==> src/rtl/cpfsk_audio_mod.sv <==
`timescale 1ns/1ps
// Continuous-phase binary FSK modulator: NCO steered by a sampled data bit, 8-bit sine output.
// Also supplies the bit clock and a power-on reset for the external data source.
module cpfsk_audio_mod #(
  parameter int PHASE_W   = 24,
  parameter int MARK_INC  = 5592,
  parameter int SPACE_INC = 3050,
  parameter int BAUD_DIV  = 5500,
  parameter int RST_BITS  = 2
) (
  input  logic       clk_in,
  input  logic       sys_rst_n,
  input  logic       data,
  output logic       clk_out,
  output logic       cpfsk_rst,
  output logic [7:0] audio_out
);
  localparam int CNT_W = $clog2(BAUD_DIV);
  localparam int BIT_W = (RST_BITS < 2) ? 1 : $clog2(RST_BITS);

  localparam logic [CNT_W-1:0]   CNT_LAST   = CNT_W'(BAUD_DIV - 1);
  localparam logic [CNT_W-1:0]   CNT_HALF   = CNT_W'(BAUD_DIV / 2);
  localparam logic [BIT_W-1:0]   BIT_LAST   = BIT_W'(RST_BITS - 1);
  localparam logic [PHASE_W-1:0] MARK_STEP  = PHASE_W'(MARK_INC);
  localparam logic [PHASE_W-1:0] SPACE_STEP = PHASE_W'(SPACE_INC);

  logic [CNT_W-1:0]   r_baud_cnt;
  logic               r_clk_out;
  logic               r_cpfsk_rst;
  logic [BIT_W-1:0]   r_bit_cnt;
  logic               r_cur_bit;
  logic [PHASE_W-1:0] r_phase;
  logic [7:0]         r_audio;

  logic               w_wrap;
  logic [CNT_W-1:0]   w_baud_cnt_next;
  logic [PHASE_W-1:0] w_phase_inc;
  logic [7:0]         w_idx;
  logic [6:0]         w_qidx;
  logic [6:0]         w_qmag;
  logic [7:0]         w_sample;

  assign w_wrap          = (r_baud_cnt == CNT_LAST);
  assign w_baud_cnt_next = w_wrap ? '0 : r_baud_cnt + CNT_W'(1);

  // The bit-period counter stops once the source reset has been released.
  always_ff @(posedge clk_in or negedge sys_rst_n) begin
    if (!sys_rst_n) begin
      r_baud_cnt  <= '0;
      r_clk_out   <= 1'b0;
      r_cpfsk_rst <= 1'b1;
      r_bit_cnt   <= '0;
      r_cur_bit   <= 1'b0;
    end else begin
      r_baud_cnt <= w_baud_cnt_next;
      r_clk_out  <= (w_baud_cnt_next < CNT_HALF);
      if (w_wrap) begin
        r_cur_bit <= data & ~r_cpfsk_rst;
        if (r_cpfsk_rst) begin
          if (r_bit_cnt == BIT_LAST) begin
            r_cpfsk_rst <= 1'b0;
          end else begin
            r_bit_cnt <= r_bit_cnt + BIT_W'(1);
          end
        end
      end
    end
  end

  assign w_phase_inc = r_cur_bit ? MARK_STEP : SPACE_STEP;

  // Phase is never cleared on a bit change, which keeps the output phase-continuous.
  always_ff @(posedge clk_in or negedge sys_rst_n) begin
    if (!sys_rst_n) begin
      r_phase <= '0;
      r_audio <= 8'd128;
    end else begin
      r_phase <= r_phase + w_phase_inc;
      r_audio <= w_sample;
    end
  end

  assign w_idx  = r_phase[PHASE_W-1 -: 8];
  assign w_qidx = w_idx[6] ? (7'd64 - {1'b0, w_idx[5:0]}) : {1'b0, w_idx[5:0]};

  // Quarter wave: round(127*sin(pi*k/128)) for k = 0..64.
  always_comb begin
    w_qmag = 7'd127;
    case (w_qidx)
      7'd0:  w_qmag = 7'd0;   7'd1:  w_qmag = 7'd3;   7'd2:  w_qmag = 7'd6;   7'd3:  w_qmag = 7'd9;
      7'd4:  w_qmag = 7'd12;  7'd5:  w_qmag = 7'd16;  7'd6:  w_qmag = 7'd19;  7'd7:  w_qmag = 7'd22;
      7'd8:  w_qmag = 7'd25;  7'd9:  w_qmag = 7'd28;  7'd10: w_qmag = 7'd31;  7'd11: w_qmag = 7'd34;
      7'd12: w_qmag = 7'd37;  7'd13: w_qmag = 7'd40;  7'd14: w_qmag = 7'd43;  7'd15: w_qmag = 7'd46;
      7'd16: w_qmag = 7'd49;  7'd17: w_qmag = 7'd51;  7'd18: w_qmag = 7'd54;  7'd19: w_qmag = 7'd57;
      7'd20: w_qmag = 7'd60;  7'd21: w_qmag = 7'd63;  7'd22: w_qmag = 7'd65;  7'd23: w_qmag = 7'd68;
      7'd24: w_qmag = 7'd71;  7'd25: w_qmag = 7'd73;  7'd26: w_qmag = 7'd76;  7'd27: w_qmag = 7'd78;
      7'd28: w_qmag = 7'd81;  7'd29: w_qmag = 7'd83;  7'd30: w_qmag = 7'd85;  7'd31: w_qmag = 7'd88;
      7'd32: w_qmag = 7'd90;  7'd33: w_qmag = 7'd92;  7'd34: w_qmag = 7'd94;  7'd35: w_qmag = 7'd96;
      7'd36: w_qmag = 7'd98;  7'd37: w_qmag = 7'd100; 7'd38: w_qmag = 7'd102; 7'd39: w_qmag = 7'd104;
      7'd40: w_qmag = 7'd106; 7'd41: w_qmag = 7'd107; 7'd42: w_qmag = 7'd109; 7'd43: w_qmag = 7'd111;
      7'd44: w_qmag = 7'd112; 7'd45: w_qmag = 7'd113; 7'd46: w_qmag = 7'd115; 7'd47: w_qmag = 7'd116;
      7'd48: w_qmag = 7'd117; 7'd49: w_qmag = 7'd118; 7'd50: w_qmag = 7'd120; 7'd51: w_qmag = 7'd121;
      7'd52: w_qmag = 7'd122; 7'd53: w_qmag = 7'd122; 7'd54: w_qmag = 7'd123; 7'd55: w_qmag = 7'd124;
      7'd56: w_qmag = 7'd125; 7'd57: w_qmag = 7'd125; 7'd58: w_qmag = 7'd126; 7'd59: w_qmag = 7'd126;
      7'd60: w_qmag = 7'd126; 7'd61: w_qmag = 7'd127; 7'd62: w_qmag = 7'd127; 7'd63: w_qmag = 7'd127;
      default: w_qmag = 7'd127;
    endcase
  end

  assign w_sample = w_idx[7] ? (8'd128 - {1'b0, w_qmag}) : (8'd128 + {1'b0, w_qmag});

  assign clk_out   = r_clk_out;
  assign cpfsk_rst = r_cpfsk_rst;
  assign audio_out = r_audio;
endmodule

==> config.mk <==
export PLATFORM = asap7
export DESIGN_NAME = cpfsk_audio_mod
export DESIGN_NICKNAME = d
export VERILOG_FILES = /design/src/rtl/cpfsk_audio_mod.sv
export SDC_FILE = /design/constraint.sdc
export NUM_CORES = 1
export LEC_CHECK = 0
export BUFFER_PORTS_ARGS = -buffer_cell BUFx4_ASAP7_75t_R
export CORE_ASPECT_RATIO = 0.75
export CORE_MARGIN = 2
export CORE_UTILIZATION = 23
export CORNER = WC
export CTS_CLUSTER_DIAMETER = 5
export DETAILED_ROUTE_END_ITERATION = 16
export GPL_TIMING_DRIVEN = 1
export SLEW_MARGIN = 20
export SYNTH_ARGS = -nofsm -noshare
export SYNTH_HDL_FRONTEND = slang
export SYNTH_SLANG_ARGS = --single-unit
==> constraint.sdc <==
# times in ps, capacitances in fF
create_clock -name clk_in -period 1105 [get_ports clk_in]
set_clock_uncertainty 20 [all_clocks]
set_input_delay 165.75 -clock clk_in [delete_from_list [all_inputs] [get_ports clk_in]]
set_output_delay 165.75 -clock clk_in [all_outputs]
set_load 2 [all_outputs]
==> results.py, run 1 <==
metrics = {
    "timing": {
        "worstMarginPinSlew_ps": 230.0,
        "slew_viol_final": 0,
        "post-route-period-util_pct": 69.98,
        "timing.hold.ws_ps": 59.00,
        "finalSetupViolCount": 0,
        "tns_ps": 0,
        "hold_violations": 0,
        "maxSlewHeadroom_pct": 28.13,
        "timing.final.crit_period_ps": 773.3,
        "rsz0062_at_grt": "no",
        "max_freq_ghz": 1.293,
    },
    "synthesis": {
        "synth_simple_gate_area_share_pct": 25.30,
        "synth_comb_area_leader": "compound AO/OA/AOI/OAI gates",
        "synth_area_leaders": "DFFASRHQNx1 (31%), XNOR2x2 (5.4%), AO21x1 (5.2%)",
        "yosys.cell_types.count": 46,
        "ys_seq_area_share_pct": 30.66,
        "synth_flop_cell": "DFFASRHQNx1",
        "synth_compound_area_share_pct": 25.96,
        "synthAdderAreaFrac_pct": 0.3439,
        "ys_seq_elements": 48,
        "syn-cell-area_um2": 59.36,
        "synthCells": 447,
        "yosys.area_share.xor_xnor_pct": 9.040,
        "synthDominantCellAreaShare_pct": 30.66,
        "syn_avg_cell_area_um2": 0.1328,
        "synth_top_area_cell": "DFFASRHQNx1",
        "async_flop_share_pct": 100.0,
        "yosysWarnings": 1,
    },
    "detailed_routing": {
        "num_vias": 4285,
        "drcViolationCount": 0,
        "wl_m2_um": 552,
        "drt_wl_total_mm": 1.184,
        "drtAntennaViolNets": 0,
        "wl_m3_um": 492,
        "drt-wirelength-per-cell_um": 2.024,
        "avgViaCountPerCell": 7.325,
        "dr_wl_m4_um": 127,
        "drt_first_iter_violations": 144,
        "drtPass1Iterations": 4,
    },
    "floorplan": {
        "core_um2": 249.3,
        "die-height_um": 17.91,
        "die_area_um2": 403.9,
        "initial_utilization_pct": 23.81,
        "io_pins": 13,
        "row_count": 50,
        "fp.dieW_um": 22.55,
    },
    "cells_and_area": {
        "seq_area_um2": 18.20,
        "drive_gt1_share_pct": 34.43,
        "multi_input_area_um2": 36.00,
        "diodes": 0,
        "fin_area_um2": 63.60,
        "fillers": 1090,
        "design.final.nets": 489,
        "syn2layout_area_growth_pct": 7.149,
    },
    "clock_tree": {
        "clock_sinks": 48,
        "cts_resized": 0,
        "cts_root_buffer": "BUFx4",
        "ctsHoldBuffers": 0,
        "clock_path_buffers": 2,
        "cts_tree": "done",
        "clock_latency_ps": 83,
        "cts_htree_levels": 2,
        "cts_setup_buffers": 0,
        "numCtsBuffers": 5,
        "clk_pin_slew_worst_paths_ps": 39,
    },
    "status": {
        "status": "finished, final reports clean",
    },
    "worst_hold_path": {
        "min_path_type": "flip-flop to flip-flop",
    },
    "critical_path": {
        "start_kind": "flip-flop",
        "cp-end-kind": "flip-flop",
        "crit_path_max_incr_delay_ps": 170,
        "crit_fanout": 21,
        "cpMaxStageDelayCell": "DFFASRHQNx1",
        "path_cells": "BUFx2, INVx2, OA211x2, OA21x2, OR5x1, OR4x1, AND3x2, AO21x1, XOR2x2",
        "crit_required_ps": 1142,
        "arrival_ps": 810,
        "path_class": "flip-flop to flip-flop",
    },
    "global_routing": {
        "grt_usage_pct": 3.482,
        "grt_pass1_vias": 3580,
        "grt.overflow.total": 0,
        "grt_max_degree": 49,
        "grt_pass1_wl_mm": 1.884,
    },
    "power": {
        "p_switching_w": 0.00001422,
        "leakagePower_nw": 863.3,
        "seq_power_share_pct": 51.5,
        "combPwrFrac_pct": 5.0,
        "p_int_w": 0.00003622,
        "p_sw_share_pct": 27.71,
        "peakVddDrop_mv": 0.4316,
        "p_per_area_nw_per_um2": 806.7,
        "p_clk_share_pct": 43.5,
    },
    "placed_design": {
        "place_area_um2": 62.56,
        "dp_hpwl_um": 843.5,
        "gp_congestion": 0.5782,
        "port_buffers": 12,
    },
    "run": {
        "max_cap_viol_count": 0,
    },
}
worst paths after layout:
check / start / endpoint / slack [ps] / cells after the start
max: r_phase[17] / audio_out[4] / 332 / 9
min: r_bit_cnt / r_bit_cnt / 59 / 1
max reg2reg: r_phase[17] / audio_out[4] / 332 / 9
min reg2reg: r_bit_cnt / r_bit_cnt / 59 / 1
max in group asynchronous: sys_rst_n / cpfsk_rst / 879 / 1
min in group asynchronous: sys_rst_n / audio_out[1] / 86 / 1
per-stage QoR:
| stage | std cells | util [%] | power, W | worst slack (ps) |
|---|---|---|---|---|
| final | 585 | 25.51 | 0.00005131 | 331.7 |
| after global placement | 576 | 25.09 | 0.00002981 | 355.9 |
| after detailed placement | 576 | 25.09 | 0.00002981 | 348.3 |
| after floorplan | 494 | - | 0.00002893 | 510.0 |
| after CTS | 583 | 25.42 | 0.00005198 | 341.6 |
| after global routing | 585 | 25.51 | 0.00005366 | 317.6 |
cell type report:
| type | instances | area share (%) |
|---|---|---|
| Multi-Input combinational cell | 327 | 56.60 |
| Sequential cell | 48 | 28.61 |
| Tap cell | 100 | 4.585 |
| Tie cell | 48 | 3.301 |
| Timing Repair Buffer | 20 | 3.118 |
| Inverter | 35 | 2.522 |
| Clock buffer | 6 | 1.123 |
| Clock inverter | 1 | 0.1376 |
flip-flops by register name, summed over array words and instances (netlist names):
name and flops:
r_bit_cnt 1, clk_out 1, cpfsk_rst 1, r_baud_cnt 13, r_phase 23, r_cur_bit 1
audio_out 8
cell usage after synthesis (4+ instances only):
library cell  count
AOI211x1          4
NOR2x1           13
OA31x2            4
AND3x1           23
NAND2x1          26
OR4x1            10
AO221x1           6
BUFx2            19
OA22x2            5
INVx2             5
OA211x2          13
XOR2x2            8
AND4x1            7
AND2x2           30
OR2x2            14
BUFx6f            7
BUFx3             7
XNOR2x2          20
OR3x1            20
OA21x2           30
AOI21x1           5
AO21x1           35
OAI21x1          18
DFFASRHQNx1      48
OR5x1             7
INVx1            30
XNOR2x1           5
AO32x1            4
metal layers:
metal / track usage, % / share of wire [%] / vias up
M5: 0.5252 / 0.93 / 0
M3: 5.712 / 42 / 264
M1: - / - / 1591
M6: 0 / 0 / 0
M7: 0 / 0 / -
M4: 0.7674 / 11 / 10
M2: 10.01 / 47 / 2420
worst max-delay path: cells and delay by family, from the launching register on:
kind | cells | cell delay (ps)
compound gates | 3 | 163
xor+xnor | 1 | 50
simple gates | 3 | 156
buf+inv | 2 | 182
flops | 1 | 170
power groups by stage:
stage          Combinational [W]  Clock [W]  Sequential (W)
2_1_floorplan         0.00000166          0       0.0000273
3_3_place_gp          0.00000254          0       0.0000273
3_5_place_dp          0.00000254          0       0.0000273
4_1_cts               0.00000254  0.0000230       0.0000264
5_1_grt               0.00000279  0.0000245       0.0000264
6_report              0.00000256  0.0000223       0.0000264
layout by cell type (no fill, tap or decap), types with 2 or more instances in the layout:
cell,n
AND2x2,30
AND3x1,23
AND3x2,2
AND4x1,7
AND4x2,2
AO21x1,35
AO221x1,6
AO22x1,2
AO32x1,4
AOI211x1,4
AOI21x1,5
AOI22x1,2
BUFx2,4
BUFx4,17
BUFx4f,2
BUFx5,2
DFFASRHQNx1,48
INVx1,30
INVx2,5
NAND2x1,26
NAND3x1,2
NOR2x1,13
OA211x2,13
OA21x2,30
OA22x2,5
OA31x2,4
OAI21x1,18
OR2x2,14
OR3x1,20
OR4x1,10
OR5x1,7
TIEHIx1,48
XNOR2x1,5
XNOR2x2,20
XOR2x2,8
kinds of logic after synthesis:
family | Yosys count
flops | 48
other cells | 1
simple gates | 160
buf+inv | 71
xor+xnor | 33
compound gates | 133
fa+ha+maj | 1
Note: power is estimated with default switching activity, not from simulation.
==> run 2: changes to the inputs <==
--- a/config.mk
+++ b/config.mk
@@ -5,6 +5,7 @@
 export SDC_FILE = /design/constraint.sdc
 export NUM_CORES = 1
 export LEC_CHECK = 0
+export ABC_AREA = 1
 export BUFFER_PORTS_ARGS = -buffer_cell BUFx4_ASAP7_75t_R
 export CORE_ASPECT_RATIO = 0.75
 export CORE_MARGIN = 2
==> constraint.sdc (replaced) <==
# times in ps, capacitances in fF
create_clock -name clk_in -period 730 [get_ports clk_in]
set_clock_uncertainty 20 [all_clocks]
set_input_delay 109.5 -clock clk_in [delete_from_list [all_inputs] [get_ports clk_in]]
set_output_delay 109.5 -clock clk_in [all_outputs]
set_load 2 [all_outputs]
==> results.py, run 2 <==
metrics = {
    "status": {
        "status": "finished, final reports clean",
    },
    "clock_tree": {
        "cts_tree": "done",
        "cts_setup_buffers": 0,
        "numCtsBuffers": 5,
        "ctsHoldBuffers": 0,
        "clock_latency_ps": 84,
        "cts_resized": 0,
        "cts_htree_levels": 2,
        "cts_root_buffer": "BUFx4",
        "clk_pin_slew_worst_paths_ps": 40,
        "clock_sinks": 48,
        "clock_path_buffers": 2,
    },
    "run": {
        "max_cap_viol_count": 0,
    },
    "global_routing": {
        "grt_pass1_vias": 2906,
        "grt.overflow.total": 0,
        "grt_pass1_wl_mm": 1.341,
        "grt_usage_pct": 2.786,
        "grt_max_degree": 49,
    },
    "timing": {
        "max_freq_ghz": 1.504,
        "maxSlewHeadroom_pct": 45.21,
        "worstMarginPinSlew_ps": 175.3,
        "finalSetupViolCount": 0,
        "post-route-period-util_pct": 91.06,
        "slew_viol_final": 0,
        "tns_ps": 0,
        "hold_violations": 0,
        "rsz0062_at_grt": "no",
        "timing.final.crit_period_ps": 664.8,
        "fin_ws_ps": 65.23,
    },
    "cells_and_area": {
        "diodes": 0,
        "layout_common_cells": "INVx1 (58), DFFASRHQNx1 (48), TIEHIx1 (48)",
        "design.final.nets": 440,
        "regMostFlops": "r_phase",
        "syn2layout_area_growth_pct": 12.45,
        "final_common_cell": "INVx1",
        "largest_reg_flops": 23,
        "drive_gt1_share_pct": 21.33,
    },
    "synthesis": {
        "synthCells": 374,
        "async_flop_share_pct": 100.0,
        "ys_top_cells_by_count": "INVx1 (58), DFFASRHQNx1 (48), XOR2x2 (38)",
        "synth_area_leaders": "DFFASRHQNx1 (36%), XOR2x2 (12%), OAI21x1 (8.6%)",
        "syn_avg_cell_area_um2": 0.1346,
        "ys_seq_area_share_pct": 36.14,
        "synth_flop_cell": "DFFASRHQNx1",
        "ys_seq_elements": 48,
        "yosysWarnings": 1,
        "synth_top_area_cell": "DFFASRHQNx1",
        "yosys.cell_types.count": 31,
        "syn-cell-area_um2": 50.35,
        "synthDominantCellAreaShare_pct": 36.14,
        "yosysMostFrequentCell": "INVx1",
    },
    "detailed_routing": {
        "drt-wirelength-per-cell_um": 1.487,
        "drtAntennaViolNets": 0,
        "drcViolationCount": 0,
        "wl_m3_um": 349,
        "dr_wl_m4_um": 57,
        "drtPass1Iterations": 3,
        "drt_wl_total_um": 785,
        "wl_m2_um": 369,
        "num_vias": 3125,
        "avgViaCountPerCell": 5.919,
        "drt_first_iter_violations": 78,
    },
    "critical_path": {
        "r2r_cells": 12,
        "crit_fanout": 9,
        "worst_r2r_endpoint": "r_phase[23]",
        "crit_required_ps": 764,
        "cp-endpoint": "r_phase[23]",
        "path_class": "flip-flop to flip-flop",
        "arrival_ps": 699,
        "start_kind": "flip-flop",
        "cp-end-kind": "flip-flop",
        "cp-startpoint": "r_cur_bit",
        "timing.rr.start": "r_cur_bit",
        "rrSetupSlack_ps": 65,
    },
    "placed_design": {
        "port_buffers": 12,
        "gp_congestion": 0.5391,
        "dp_hpwl_um": 625.7,
        "place_ws_ps": 73.45,
    },
    "worst_hold_path": {
        "min_path_type": "primary input to asynchronous set/reset pin",
    },
    "floorplan": {
        "initial_utilization_pct": 23.83,
        "die_area_um2": 354.4,
        "io_pins": 13,
        "core_um2": 211.3,
        "die-height_um": 16.81,
        "row_count": 46,
        "fp.dieW_um": 21.08,
    },
    "power": {
        "totalPowerFinal_w": 0.00007639,
        "p_per_area_nw_per_um2": 1349,
        "peakVddDrop_mv": 0.4727,
        "leakagePower_nw": 712.6,
    },
}
==> run 2: changes by cell type after synthesis, moves of 19 or more <==
| cell | before | now |
|---|---|---|
| XOR2x2 | 8 | 38 |
| OA21x2 | 30 | 10 |
| AND2x2 | 30 | 11 |
| AO21x1 | 35 | 16 |
| NOR2x1 | 13 | 36 |
| INVx1 | 30 | 58 |
| OAI21x1 | 18 | 37 |
==> run 2: logic make-up after synthesis <==
| group | after synthesis | share of synthesized area, % |
|---|---|---|
| other | 1 | 0.08688 |
| buffers and inverters | 69 | 7.008 |
| adders and majority gates | 1 | 0.4054 |
| and+or+nand+nor | 126 | 23.92 |
| AOI/OAI and AO/OA | 86 | 18.71 |
| xor gates and xnor gates | 43 | 13.73 |
| DFF | 48 | 36.14 |
==> run 2: stage by stage <==
stage / std cells / instance area (um^2) / util (%) / hold WS [ps]
2_1_floorplan: 421 / 52.40 / - / 46.66
3_3_place_gp: 521 / 55.83 / 26.43 / 60.76
3_5_place_dp: 521 / 55.83 / 26.43 / 62.81
4_1_cts: 528 / 56.61 / 26.80 / 33.85
5_1_grt: 528 / 56.61 / 26.80 / 32.56
6_report: 528 / 56.61 / 26.80 / 32.38
==> run 2: how the worst min path moves through the flow <==
| stage | depth (start not counted) | startpoint | endpoint | slack (ps) |
|---|---|---|---|---|
| 5_1_grt | 1 | sys_rst_n | r_baud_cnt[0] | 33 |
| 3_5_place_dp | 1 | r_bit_cnt | r_bit_cnt | 63 |
| 6_report | 1 | sys_rst_n | r_baud_cnt[0] | 32 |
| 3_3_place_gp | 1 | r_bit_cnt | r_bit_cnt | 61 |
| 4_1_cts | 1 | sys_rst_n | r_baud_cnt[0] | 34 |
| 2_1_floorplan | 0 | sys_rst_n | audio_out[7] | 47 |
==> run 2: area by class of cell <==
class / count / area (um^2)
Fill cell: 913 / 154.7
Multi-Input combinational cell: 256 / 28.58
Sequential cell: 48 / 18.20
Inverter: 61 / 2.756
Tap cell: 92 / 2.683
Tie cell: 48 / 2.100
Timing Repair Buffer: 16 / 1.516
Clock buffer: 7 / 0.7873
==> run 2: power breakdown <==
group          leakage [nW]  switching, W  internal (W)
logic                   591    0.00000254   0.000000201
registers               108             0     0.0000399
clock network          13.4     0.0000178     0.0000152
==> run 2: routing by layer <==
layer,global-route usage (%),share of wire (%),vias to the layer above
M7,0,0,-
M6,0,0,0
M5,0.5242,1.3,0
M4,1.066,7.3,10
M3,4.833,44,124
M2,7.197,47,1732
M1,-,-,1259
==> run 2: worst max-delay path, stage by stage, from the launching register on <==
cell         delay [ps]
DFFASRHQNx1         162
INVx3                27
NOR2x1               28
NAND2x1              31
NAND2x1              25
NAND2x1              29
OAI21x1              31
AND3x1               42
OAI21x1              39
NOR3x1               59
NAND3x1              46
NOR2x1               32
XOR2x2               57
==> run 3: changes to the inputs <==
--- a/config.mk
+++ b/config.mk
@@ -7,7 +7,7 @@
 export LEC_CHECK = 0
 export ABC_AREA = 1
 export BUFFER_PORTS_ARGS = -buffer_cell BUFx4_ASAP7_75t_R
-export CORE_ASPECT_RATIO = 0.75
+export CORE_ASPECT_RATIO = 2
 export CORE_MARGIN = 2
 export CORE_UTILIZATION = 23
 export CORNER = WC
==> results.py, run 3 (synthesis results as in run 2) <==
metrics = {
    "cells_and_area": {
        "layout_common_cells": "INVx1 (58), DFFASRHQNx1 (48), TIEHIx1 (48)",
        "instances_no_fill": 589,
        "design.final.nets": 440,
        "largest_reg_flops": 23,
        "fillers": 963,
        "diodes": 0,
        "utilization_pct": 27.43,
        "fin_area_um2": 58.36,
        "final_common_cell": "INVx1",
        "drive_gt1_share_pct": 21.51,
        "syn2layout_area_growth_pct": 15.93,
        "regMostFlops": "r_phase",
    },
    "global_routing": {
        "grt_pass1_vias": 3091,
        "grt_usage_pct": 3.214,
        "grt_max_degree": 49,
        "grt_pass1_wl_mm": 1.497,
        "grt.overflow.total": 0,
    },
    "clock_tree": {
        "cts_resized": 0,
        "ctsHoldBuffers": 0,
        "cts_tree": "done",
        "clock_sinks": 48,
        "clock_latency_ps": 86,
        "clock_path_buffers": 2,
        "cts_root_buffer": "BUFx4",
        "cts_htree_levels": 2,
        "cts_setup_buffers": 0,
        "numCtsBuffers": 5,
        "clk_pin_slew_worst_paths_ps": 46,
    },
    "floorplan": {
        "die-height_um": 24.92,
        "core_um2": 212.8,
        "die_area_um2": 360.4,
        "row_count": 76,
        "io_pins": 13,
        "initial_utilization_pct": 23.66,
        "fp.dieW_um": 14.46,
    },
    "placed_design": {
        "place_area_um2": 57.58,
        "dp_hpwl_um": 763.2,
        "gp_congestion": 0.5141,
        "port_buffers": 12,
        "dp.cells": 581,
    },
    "critical_path": {
        "crit_fanout": 7,
        "cp_common_cell": "AOI21x1",
        "rrSetupSlack_ps": 52,
        "start_kind": "flip-flop",
        "cp-end-kind": "flip-flop",
        "arrival_ps": 716,
        "crit_required_ps": 768,
        "r2r_cells": 11,
        "cpMaxStageDelayCell": "DFFASRHQNx1",
        "timing.rr.start": "r_phase[17]",
        "worst_r2r_endpoint": "audio_out[4]",
        "path_cells": "AOI21x1, AOI21x1, INVx1, NOR2x2, NAND2x1, AOI21x1, OAI21x1, OAI21x1, NAND3x1, AOI21x1, XOR2x2",
        "crit_path_max_incr_delay_ps": 146,
        "path_class": "flip-flop to flip-flop",
    },
    "timing": {
        "worstMarginPinSlew_ps": 179.8,
        "finalSetupViolCount": 0,
        "timing.final.crit_period_ps": 677.9,
        "rsz0062_at_grt": "no",
        "post-route-period-util_pct": 92.86,
        "tns_ps": 0,
        "max_freq_ghz": 1.475,
        "slew_viol_final": 0,
        "maxSlewHeadroom_pct": 43.82,
        "hold_violations": 0,
    },
    "power": {
        "p_switching_w": 0.00002323,
        "seq_power_share_pct": 52.8,
        "p_per_area_nw_per_um2": 1294,
        "combPwrFrac_pct": 4.4,
        "p_int_w": 0.00005159,
        "totalPowerFinal_w": 0.00007553,
        "leakagePower_nw": 712.0,
        "p_sw_share_pct": 30.76,
        "p_clk_share_pct": 42.7,
        "peakVddDrop_mv": 1.101,
    },
    "status": {
        "status": "finished, final reports clean",
    },
    "detailed_routing": {
        "drt_wl_total_um": 913,
        "num_vias": 3136,
        "drt-wirelength-per-cell_um": 1.550,
        "drt_first_iter_violations": 34,
        "drtAntennaViolNets": 0,
        "drtPass1Iterations": 2,
        "avgViaCountPerCell": 5.324,
        "drcViolationCount": 0,
    },
    "run": {
        "max_cap_viol_count": 0,
    },
    "worst_hold_path": {
        "min_path_type": "primary input to asynchronous set/reset pin",
    },
}
-- run 3: layout make-up --
class                   instances  area (um^2)  share of cell area (%)
clock inverters                 3       0.2770                  0.4746
multi-input cells             256        28.58                   48.96
clock buffers                   5       0.5103                  0.8743
tie cells                      48        2.100                   3.597
repair buffers                 16        1.516                   2.598
well taps                     152        4.432                   7.594
flip-flops and latches         48        18.20                   31.18
inverters                      61        2.756                   4.721
-- run 3: per-stage QoR --
step	hold WS (ps)	setup WS (ps)
floorplan	46.66	124.8
finish	32.35	52.10
detailed placement	61.54	61.57
CTS	31.48	50.06
global route	33.23	23.41
global placement	60.30	60.98
-- run 3: worst max path at each step --
| stage | startpoint | to | slack (ps) | depth (start not counted) |
|---|---|---|---|---|
| 5_1_grt | r_phase[22] | audio_out[6] | 23 | 13 |
| 6_report | r_phase[17] | audio_out[4] | 52 | 11 |
| 2_1_floorplan | r_phase[22] | audio_out[5] | 125 | 13 |
| 3_3_place_gp | r_phase[22] | audio_out[6] | 61 | 13 |
| 4_1_cts | r_phase[22] | audio_out[6] | 50 | 13 |
| 3_5_place_dp | r_phase[22] | audio_out[6] | 62 | 13 |
-- run 3: power by group through the flow --
stage           Clock, W  Combinational, W  Sequential [W]
6_report       0.0000323        0.00000336       0.0000399
5_1_grt        0.0000352        0.00000368       0.0000399
4_1_cts        0.0000333        0.00000333       0.0000399
3_5_place_dp           0        0.00000333       0.0000412
3_3_place_gp           0        0.00000333       0.0000412
2_1_floorplan          0        0.00000189       0.0000412
-- run 3: per-layer routing --
layer | share of wire [%] | routed length (um) | global-route usage, % | vias up
M2 | 31 | 280 | 5.197 | 1793
M1 | - | - | - | 1258
M7 | 0 | 0 | 0 | -
M6 | 0 | 0 | 0 | 0
M4 | 3.0 | 27 | 0.6506 | 10
M5 | 2.2 | 20 | 1.085 | 0
M3 | 64 | 584 | 8.296 | 75
-- run 3: critical path, delay by kind of cell (launching register included) --
family,cells,cell delay (ps)
compound gates,6,241
flops,1,146
simple gates,3,125
buf+inv,1,58
xor+xnor,1,55
